$ cat config.mk
export PLATFORM = asap7
export DESIGN_NAME = button_conditioner
export DESIGN_NICKNAME = d
export VERILOG_FILES = /design/src/rtl/button_conditioner.sv
export SDC_FILE = /design/constraint.sdc
export NUM_CORES = 1
export LEC_CHECK = 0
export ABC_AREA = 1
export BUFFER_PORTS_ARGS = -buffer_cell BUFx2_ASAP7_75t_R
export CAP_MARGIN = 20
export CORE_MARGIN = 2.5
export CORE_UTILIZATION = 32
export CORNER = WC
export DETAILED_ROUTE_END_ITERATION = 12
export GPL_ROUTABILITY_DRIVEN = 0
export GPL_TIMING_DRIVEN = 0
export PLACE_DENSITY_LB_ADDON = 0.12
export SYNTH_ARGS = -nofsm -noshare
export SYNTH_HDL_FRONTEND = slang
export SYNTH_SLANG_ARGS = --single-unit
$ cat constraint.sdc
# times in ps, capacitances in fF
create_clock -name i_CLK -period 1340 [get_ports i_CLK]
set_input_delay 67 -clock i_CLK [delete_from_list [all_inputs] [get_ports i_CLK]]
set_output_delay 67 -clock i_CLK [all_outputs]
set_load 1 [all_outputs]
$ cat src/rtl/button_conditioner.sv
// button_conditioner
//   Turns two raw, bouncy, active-low push-buttons into clean press events.
//   Each button is synchronised, debounced and then run through a small FSM:
//     - one event per press
//     - auto-repeat events while the button stays held
//   Pressing both buttons together locks out all events until both are released.
//
// Ports
//   i_CLK        system clock
//   i_RST        asynchronous active-low reset
//   i_btn_inc    raw increment button, active-low, asynchronous to i_CLK
//   i_btn_dec    raw decrement button, active-low, asynchronous to i_CLK
//   o_inc_btn    active-low 1-cycle inc event, idle 1
//   o_dec_btn    active-low 1-cycle dec event, idle 1
//   o_inc_pulse  active-high copy of the inc event
//   o_dec_pulse  active-high copy of the dec event
//   o_inc_held   high while inc is auto-repeating
//   o_dec_held   high while dec is auto-repeating
//   o_lockout    high while the both-pressed lockout is active
module button_conditioner #(
    parameter int unsigned DEBOUNCE_CYC = 500000,
    parameter int unsigned HOLD_CYC     = 25000000,
    parameter int unsigned REPEAT_CYC   = 5000000,
    parameter int unsigned CNT_BITS     = 25
) (
    input  logic i_CLK,
    input  logic i_RST,
    input  logic i_btn_inc,
    input  logic i_btn_dec,
    output logic o_inc_btn,
    output logic o_dec_btn,
    output logic o_inc_pulse,
    output logic o_dec_pulse,
    output logic o_inc_held,
    output logic o_dec_held,
    output logic o_lockout
);

    typedef enum logic [1:0] {
        S_IDLE,
        S_WAIT,
        S_REPEAT
    } state_t;

    localparam logic [CNT_BITS-1:0] DEB_LAST  = CNT_BITS'(DEBOUNCE_CYC - 1);
    localparam logic [CNT_BITS-1:0] HOLD_LAST = CNT_BITS'(HOLD_CYC - 1);
    localparam logic [CNT_BITS-1:0] REP_LAST  = CNT_BITS'(REPEAT_CYC - 1);

    // Index 0 = inc, index 1 = dec throughout.
    logic [1:0]          raw;
    logic [1:0]          sync1, sync2;     // raw polarity (0 = pressed)
    logic [1:0]          deb_q, deb_d;     // 1 = pressed
    logic [CNT_BITS-1:0] deb_cnt_q [2];
    logic [CNT_BITS-1:0] deb_cnt_d [2];
    logic                lock_q, lock_d, lock_any;
    state_t              state_q [2];
    state_t              state_d [2];
    logic [CNT_BITS-1:0] tmr_q [2];
    logic [CNT_BITS-1:0] tmr_d [2];
    logic [1:0]          fire;
    logic [1:0]          pulse_q, pulse_d;
    logic [1:0]          held_q, held_d;

    assign raw = {i_btn_dec, i_btn_inc};

    // State register: synchroniser, debouncer, lockout and both FSMs.
    always_ff @(posedge i_CLK or negedge i_RST) begin
        if (!i_RST) begin
            sync1   <= '1;
            sync2   <= '1;
            deb_q   <= '0;
            lock_q  <= 1'b0;
            pulse_q <= '0;
            held_q  <= '0;
            for (int unsigned i = 0; i < 2; i++) begin
                deb_cnt_q[i] <= '0;
                state_q[i]   <= S_IDLE;
                tmr_q[i]     <= '0;
            end
        end else begin
            sync1   <= raw;
            sync2   <= sync1;
            deb_q   <= deb_d;
            lock_q  <= lock_d;
            pulse_q <= pulse_d;
            held_q  <= held_d;
            for (int unsigned i = 0; i < 2; i++) begin
                deb_cnt_q[i] <= deb_cnt_d[i];
                state_q[i]   <= state_d[i];
                tmr_q[i]     <= tmr_d[i];
            end
        end
    end

    // Debounce and lockout next state.
    always_comb begin
        for (int unsigned i = 0; i < 2; i++) begin
            deb_d[i]     = deb_q[i];
            deb_cnt_d[i] = '0;
            // sync2 is active-low, deb is active-high: equal means they disagree.
            if (sync2[i] == deb_q[i]) begin
                if (deb_cnt_q[i] == DEB_LAST) begin
                    deb_d[i] = ~deb_q[i];
                end else begin
                    deb_cnt_d[i] = deb_cnt_q[i] + 1'b1;
                end
            end
        end
        // Lockout follows the debounced levels being written this edge, so it
        // rises together with the second press and drops with the last release.
        lock_d = lock_q;
        if (&deb_d) begin
            lock_d = 1'b1;
        end else if (~|deb_d) begin
            lock_d = 1'b0;
        end
    end

    assign lock_any = lock_q | lock_d;

    // Per-button FSM next state; release takes priority over a due repeat.
    always_comb begin
        for (int unsigned i = 0; i < 2; i++) begin
            state_d[i] = state_q[i];
            tmr_d[i]   = tmr_q[i];
            fire[i]    = 1'b0;
            if (lock_any) begin
                state_d[i] = S_IDLE;
                tmr_d[i]   = '0;
            end else begin
                unique case (state_q[i])
                    S_IDLE: begin
                        if (deb_q[i]) begin
                            fire[i]    = 1'b1;
                            state_d[i] = S_WAIT;
                            tmr_d[i]   = '0;
                        end
                    end
                    S_WAIT: begin
                        if (!deb_q[i]) begin
                            state_d[i] = S_IDLE;
                            tmr_d[i]   = '0;
                        end else if (tmr_q[i] == HOLD_LAST) begin
                            fire[i]    = 1'b1;
                            state_d[i] = S_REPEAT;
                            tmr_d[i]   = '0;
                        end else begin
                            tmr_d[i] = tmr_q[i] + 1'b1;
                        end
                    end
                    S_REPEAT: begin
                        if (!deb_q[i]) begin
                            state_d[i] = S_IDLE;
                            tmr_d[i]   = '0;
                        end else if (tmr_q[i] == REP_LAST) begin
                            fire[i]  = 1'b1;
                            tmr_d[i] = '0;
                        end else begin
                            tmr_d[i] = tmr_q[i] + 1'b1;
                        end
                    end
                    default: begin
                        state_d[i] = S_IDLE;
                        tmr_d[i]   = '0;
                    end
                endcase
            end
        end
    end

    // Output next values (registered in the state register block).
    always_comb begin
        pulse_d = '0;
        held_d  = '0;
        for (int unsigned i = 0; i < 2; i++) begin
            pulse_d[i] = fire[i];
            held_d[i]  = (state_d[i] == S_REPEAT);
        end
    end

    assign o_inc_btn   = ~pulse_q[0];
    assign o_dec_btn   = ~pulse_q[1];
    assign o_inc_pulse = pulse_q[0];
    assign o_dec_pulse = pulse_q[1];
    assign o_inc_held  = held_q[0];
    assign o_dec_held  = held_q[1];
    assign o_lockout   = lock_q;

endmodule

==> metrics.md, run 1 <==
| Metric | Value |
|---|---|
| Outcome | finished, final reports clean |
| Worst Max-Slew Pin Slew | 115.9 ps |
| DRT antenna net count | 0 |
| CTS buffer count | 17 |
| First DRT Iteration DRCs | 158 |
| Vias | 7387 |
| Final Util | 37.02% |
| Core area | 371.6 µm² |
| # setup viols final | 0 |
| Die area | 596.5 µm² |
| WL per Instance | 1.807 µm |
| Tmin final | 530.5 ps |
| Clk sinks | 113 |
| WP data required | 1432 ps |
| Yosys cell types | 31 |
| Ys Warns | 1 |
| Largest net degree at the start of global routing | 43 |
| RSZ-0062 raised after global routing | no |
| Detailed-route DRC error count | 0 |
| Share of cells above drive strength 1 | 16.79% |
| # diodes | 0 |
| First-pass GRT wire length | 3.596 mm |
| R2R Path End | tmr_q[22]$_DFFE_PN0P_ |
| Startpoint types | flop |
| Area growth, synth to finish | 13.94% |
| Final Skew | 8.165 ps |
| CP Data Arrival Time | 623 ps |
| Ports | 11 |
| Total Routing Usage GR | 4.709% |
| Final Max Tran Viols | 0 |
| # rows | 71 |
| Power Total | 144.5 µW |
| Worst skew pair latency | 127 ps |
| Register area share after synthesis | 35.48% |
| Crit Path Max Fanout | 7 |
| Leakage power | 1.446 µW |
| Hold Vio Cnt, Final | 0 |
| Drt total wl | 2.183 mm |
| H-tree levels | 4 |
| Part of the cycle the worst path needs | 39.59% |
| Setup Total Neg Slack | 0 ps |
| Syn Inst Count | 901 |
| Longest Clk Path Bufs | 2 |
| # fillers | 1924 |
| Die height | 24.42 µm |
| Max_slew headroom | 63.77% |
| PortBufs | 10 |
| Max Cap Violations | 0 |
| Reg2reg path depth | 9 |
| Root buffer cell | BUFx4 |
| Flop and latch count out of synthesis | 113 |
| Post-CTS sizing | 0 |
| Crit. Startpoint | tmr_q[0]$_DFFE_PN0P_ |
| Die X | 24.42 µm |
| DR vias/cell | 6.115 |
| Initial core utilization | 32.49% |
| CP endpoint kind | flop |
| Critical path class | reg2reg |
| TritonCTS clock tree | done |
| Vias in the first global route | 7087 |
| Hold Buf Count CTS | 8 |
| Max Freq | 1.885 GHz |
| Avg Cell Area, Syn | 0.1340 µm² |
| First-pass DRT Iterations | 3 |
| Hold crit path type | in2async |
| Power Dens Cells | 1050 nW/µm² |
| CTS clk-pin slew, worst paths | 21 ps |
| Worst IR Drop VDD | 0.0007431 V |
| FF-to-FF Start | tmr_q[0]$_DFFE_PN0P_ |
| Worst reg2reg setup slack | 809 ps |
| DPL Wire Length | 1.602 mm |
| Final #Nets | 1057 |
| Setup bufs post-CTS | 0 |
| Synthesized cell area | 120.7 µm² |
| GRT overflow | 0 |
cell families after synthesis:
logic type | synth area share (%)
AOI/OAI and AO/OA | 8.369
xor gates and xnor gates | 3.321
adders and majority gates | 0.1087
buffers and inverters | 8.586
DFF | 35.48
other | 0.03623
and+or+nand+nor | 44.10
placed cells by master, fill, tap and decap left out, types with 7 or more instances in the layout:
master and n:
NAND2x1 145, INVx1 135, NOR2x1 115, DFFASRHQNx1 113, TIEHIx1 113, NAND3x1 110, AND3x1 57, BUFx2 34
AND2x2 31, OAI21x1 27, AO21x1 24, AOI21x1 22, XOR2x2 22, OA21x2 19, BUFx10 18, NOR3x1 9
BUFx12f 9, OR3x1 7
worst max-delay path: stages, from the launching register on:
cell and delay (ps):
DFFASRHQNx1 117, NOR2x2 41, NAND2x2 46, NOR2x2 47, NAND2x1 52, NOR2x1 54, AND2x2 50, XOR2x2 52
NAND3x1 17, NAND2x1 18
flip-flops by register name, summed over array words and instances (netlist names):
signal and count:
sync2 2, held_q 1, state_q 3, o_lockout 1, deb_q 2, deb_cnt_q 50
sync1 2, tmr_q 50, pulse_q 2
layer usage:
metal | GRT usage (%) | vias to the layer above | wire length (µm)
M2 | 11.14 | 4221 | 999
M6 | 0 | 0 | 0
M7 | 0 | - | 0
M1 | - | 3030 | -
M5 | 1.166 | 0 | 34
M3 | 9.301 | 114 | 1068
M4 | 1.270 | 22 | 80
synthesized netlist by cell type (all sizes together):
| library cell | number | share of area [%] |
|---|---|---|
| NOR2 | 121 | 9.1 |
| NAND2 | 150 | 11 |
| AND2 | 31 | 2.2 |
| DFFASRHQN | 113 | 35 |
| AO21 | 24 | 1.7 |
| OR3 | 7 | 0.51 |
| INV | 139 | 5.1 |
| AOI21 | 22 | 2.1 |
| OR4 | 1 | 0.085 |
| MAJ | 1 | 0.11 |
| XNOR2 | 3 | 0.40 |
| AND5 | 1 | 0.097 |
| TIEHI | 1 | 0.036 |
| XOR2 | 22 | 2.9 |
| NOR3 | 9 | 1.2 |
| AOI211 | 2 | 0.29 |
| OAI21 | 27 | 2.6 |
| OA21 | 19 | 1.6 |
| NAND3 | 112 | 15 |
| AND4 | 6 | 0.51 |
| AND3 | 57 | 4.1 |
| BUF | 32 | 3.5 |
| OR2 | 1 | 0.072 |
how the worst max path moves through the flow:
stage	endpoint	slack, ps	cells past startpoint
CTS	tmr_q[22]$_DFFE_PN0P_	805	9
detailed placement	tmr_q[22]$_DFFE_PN0P_	810	9
global route	tmr_q[22]$_DFFE_PN0P_	781	9
global placement	sync1[1]$_DFF_PN1_	749	1
floorplan	tmr_q[2]$_DFFE_PN0P_	860	10
finish	tmr_q[22]$_DFFE_PN0P_	809	9
final cells by class:
cell class	instances	area, µm²	share of cell area [%]
timing repair buffer	21	2.552	1.855
tie	113	4.943	3.593
clock inverter	9	0.8602	0.6253
clock buffer	23	4.374	3.180
tap	142	4.141	3.010
multi-input combinational	616	67.49	49.06
sequential	113	42.84	31.14
buffer	32	4.228	3.074
inverter	139	6.138	4.462
report_power, final:
part	total (µW)	leakage, µW	internal (µW)	switching (µW)
clock network	92.1	0.103	55.5	36.5
logic	7.91	1.14	2.05	4.73
registers	44.5	0.207	43.8	0.470
total	144	1.45	101	41.7
metrics by stage:
stage | cells | hold WS [ps] | setup WS (ps) | area (µm²)
4_1_cts | 1208 | 10.65 | 805.0 | 137.6
6_report | 1208 | 17.44 | 809.5 | 137.6
3_5_place_dp | 1168 | 68.57 | 809.9 | 131.7
3_3_place_gp | 1165 | 67.80 | 748.8 | 130.5
2_1_floorplan | 1013 | 24.16 | 860.2 | 125.6
5_1_grt | 1208 | 7.596 | 781.4 | 137.6
No activity file was read; power rests on OpenSTA's default activity.
==> run 2, diff against run 1 <==
==> constraint.sdc (replaced) <==
# times in ps, capacitances in fF
create_clock -name i_CLK -period 430 [get_ports i_CLK]
set_input_delay 21.5 -clock i_CLK [delete_from_list [all_inputs] [get_ports i_CLK]]
set_output_delay 21.5 -clock i_CLK [all_outputs]
set_load 1 [all_outputs]
==> run 2 against run 1 <==
  * The run now ends with negative setup slack unresolved
  * Setup slack lost 850 ps
  * Total power grew to 3.1 times the previous value
  * First-iteration DRC count shrank 23%
  * Hold slack lost 11 ps
  * Utilization grew 4.6 points
  * Highest routed layer unchanged
  * Maximum frequency grew 12%
  * Global-route usage grew 0.35 points
  * Cell area grew 12%
  * Sequential share of layout area shrank 3.4 points
  * Final cell count grew 9.8%
==> metrics.md, run 2 (synthesis gave the netlist of run 1 again) <==
| Metric | Value |
|---|---|
| Slowest CP cell | DFFASRHQNx1 (unchanged) |
| CP top delay family | simple AND/OR/NAND/NOR gates (unchanged) |
| Clk sinks | 113 (unchanged) |
| Area post-placement | 133.3 µm² (was 131.7 µm²) |
| Largest stage delay on the critical path | 104 ps (was 117 ps) |
| Startpoint types | flop (unchanged) |
| Die area | 596.5 µm² (unchanged) |
| CTS buffer count | 17 (unchanged) |
| Worst IR Drop VDD | 0.001560 V (was 0.0007431 V) |
| Fin cells | 1326 (was 1208) |
| Total Routing Usage GR | 5.059% (was 4.709%) |
| Crit Path Max Fanout | 8 (was 7) |
| CP Data Arrival Time | 566 ps (was 623 ps) |
| # diodes | 0 (unchanged) |
| Post-placement cell count | 1167 (was 1168) |
| DPL Wire Length | 1.620 mm (was 1.602 mm) |
| Hold crit path type | in2async (unchanged) |
| Cell repeated most along the worst path | NAND2x1 |
| Post-route cell area | 154.5 µm² (was 137.6 µm²) |
| Power Dens Cells | 2940 nW/µm² (was 1050 nW/µm²) |
| First-pass DRT Iterations | 3 (unchanged) |
| Initial core utilization | 32.49% (unchanged) |
| TritonCTS clock tree | done (unchanged) |
| Final worst slack | -42.05 ps (was 809.5 ps) |
| # rows | 71 (unchanged) |
| GRT overflow | 0 (unchanged) |
| WP buf/inv | 3 (was 0) |
| Ports | 11 (unchanged) |
| Commonest non-fill, non-tap cell in the layout | NAND2x1 (unchanged) |
| WL per Instance | 1.811 µm (was 1.807 µm) |
| Detailed-route DRC error count | 0 (unchanged) |
| Final Skew | 8.207 ps (was 8.165 ps) |
| Vias | 8057 (was 7387) |
| Vias in the first global route | 7605 (was 7087) |
| Drt total wl | 2.401 mm (was 2.183 mm) |
| Worst skew pair latency | 128 ps (was 127 ps) |
| H-tree levels | 4 (unchanged) |
| Area growth, synth to finish | 27.99% (was 13.94%) |
| Critical path class | reg2reg (unchanged) |
| Regs by FF count | deb_cnt_q x50, tmr_q x50, state_q x3 (unchanged) |
| DR vias/cell | 6.076 (was 6.115) |
| Longest Clk Path Bufs | 2 (unchanged) |
| Outcome | finished, violations left (was finished, final reports clean) |
| Root buffer cell | BUFx4 (unchanged) |
| Max_slew headroom | 49.78% (was 63.77%) |
| Tmin final | 472.0 ps (was 530.5 ps) |
| DRT antenna net count | 0 (unchanged) |
| Final Max Tran Viols | 0 (unchanged) |
| Final #Nets | 1175 (was 1057) |
| Multi-input gate area | 73.06 µm² (was 67.49 µm²) |
| Leakage power | 1.815 µW (was 1.446 µW) |
| Crit-path cells | NAND2x1 > NOR2x1 > NAND2x1 > NOR2x1 > NAND3x1 > NAND2x2 > AOI21x1 > BUFx6f > BUFx12f > BUFx12f > NAND3x1 > NAND2x1 (was NOR2x2 > NAND2x2 > NOR2x2 > NAND2x1 > NOR2x1 > AND2x2 > XOR2x2 > NAND3x1 > NAND2x1) |
| Part of the cycle the worst path needs | 109.8% (was 39.59%) |
| Setup Total Neg Slack | -1903 ps (was 0 ps) |
| Worst Max-Slew Pin Slew | 160.7 ps (was 115.9 ps) |
| First-pass GRT wire length | 3.867 mm (was 3.596 mm) |
| WP data required | 524 ps (was 1432 ps) |
| CTS clk-pin slew, worst paths | 22 ps (was 21 ps) |
| Core area | 371.6 µm² (unchanged) |
| Die height | 24.42 µm (unchanged) |
| First DRT Iteration DRCs | 121 (was 158) |
| Max Freq | 2.118 GHz (was 1.885 GHz) |
| PortBufs | 10 (unchanged) |
| RSZ-0062 raised after global routing | yes (was no) |
| Share of cells above drive strength 1 | 31.08% (was 16.79%) |
| Failing checks | negative setup slack |
| Die X | 24.42 µm (unchanged) |
| Register area | 42.84 µm² (unchanged) |
| # setup viols final | 57 (was 0) |
| Most frequent cells in the layout | NAND2x1, INVx1, BUFx2, DFFASRHQNx1, TIEHIx1 (was NAND2x1, INVx1, NOR2x1, DFFASRHQNx1, TIEHIx1) |
| Hold Vio Cnt, Final | 0 (unchanged) |
| CP endpoint kind | flop (unchanged) |
| Max Cap Violations | 0 (unchanged) |
| # fillers | 1974 (was 1924) |
| Largest net degree at the start of global routing | 51 (was 43) |
-- run 2: cell count changes in the layout (fill, tap and decap cells not counted), moves of 11 or more --
cell     delta
BUFx2      +81
NAND3x1    -34
NAND3x2    +34
BUFx3      +19
INVx1      -15
INVx2      +13
NOR2x1     -11
NOR2x2     +11
-- run 2: worst register-to-register path, stage by stage (launching register included) --
cell and delay [ps]:
DFFASRHQNx1 104, NAND2x1 34, NOR2x1 21, NAND2x1 26, NOR2x1 25, NAND3x1 37, NAND2x2 20, AOI21x1 29
BUFx6f 36, BUFx12f 33, BUFx12f 36, NAND3x1 20, NAND2x1 17
-- run 2: timing repair --
action	in CTS	in global routing
gates resized for setup	65	32
hold buffers	14	0
pin swaps	38	27
endpoints found under the hold margin	69	0
gates cloned	6	0
setup buffers	85	24
endpoints found under the setup margin	84	80
-- run 2: cell type report --
class / instances / share of cell area, %
Clock inverter: 9 / 0.5378
Clock buffer: 23 / 2.915
Inverter: 139 / 4.132
Sequential cell: 113 / 27.72
Timing Repair Buffer: 140 / 8.388
Multi-Input combinational cell: 616 / 47.28
Tie cell: 113 / 3.198
Tap cell: 142 / 2.680
Buffer: 31 / 3.151
-- run 2: power breakdown --
group / total (µW) / internal (µW) / leakage [µW] / switching, µW
registers: 138 / 137 / 0.207 / 1.19
clock network: 292 / 178 / 0.106 / 114
logic: 24.3 / 7.20 / 1.50 / 15.6
-- run 2: layer usage --
| layer | routed length (µm) | part of all wire (%) | GRT usage [%] |
|---|---|---|---|
| M2 | 1076 | 45 | 11.80 |
| M3 | 1204 | 50 | 10.22 |
| M4 | 90 | 3.7 | 1.498 |
| M5 | 29 | 1.2 | 1.018 |
| M6 | 0 | 0 | 0 |
| M7 | 0 | 0 | 0 |
-- run 2: path summary, 6_finish.rpt --
path,cells past startpoint,slack (ps),from,end
max,12,-42,deb_cnt_q[44]$_DFF_PN0_,tmr_q[22]$_DFFE_PN0P_
max reg2reg,12,-42,deb_cnt_q[44]$_DFF_PN0_,tmr_q[22]$_DFFE_PN0P_
min in group i_CLK,6,24,i_btn_inc,sync1[0]$_DFF_PN1_
min reg2reg,1,68,sync1[0]$_DFF_PN1_,sync2[0]$_DFF_PN1_
min,5,7,i_RST,deb_cnt_q[15]$_DFF_PN0_
max in group asynchronous,7,214,i_RST,tmr_q[28]$_DFFE_PN0P_
-- run 2: stage by stage --
stage	total power (µW)	utilization, %	setup WS [ps]	hold WS [ps]
floorplan	153.7	-	-43.52	-21.34
global placement	160.2	35.62	-97.79	28.37
detailed placement	162.4	35.88	-85.34	21.82
CTS	460.8	40.42	-41.06	1.503
global route	472.8	41.58	-61.83	0.06431
finish	454.3	41.58	-42.05	6.621
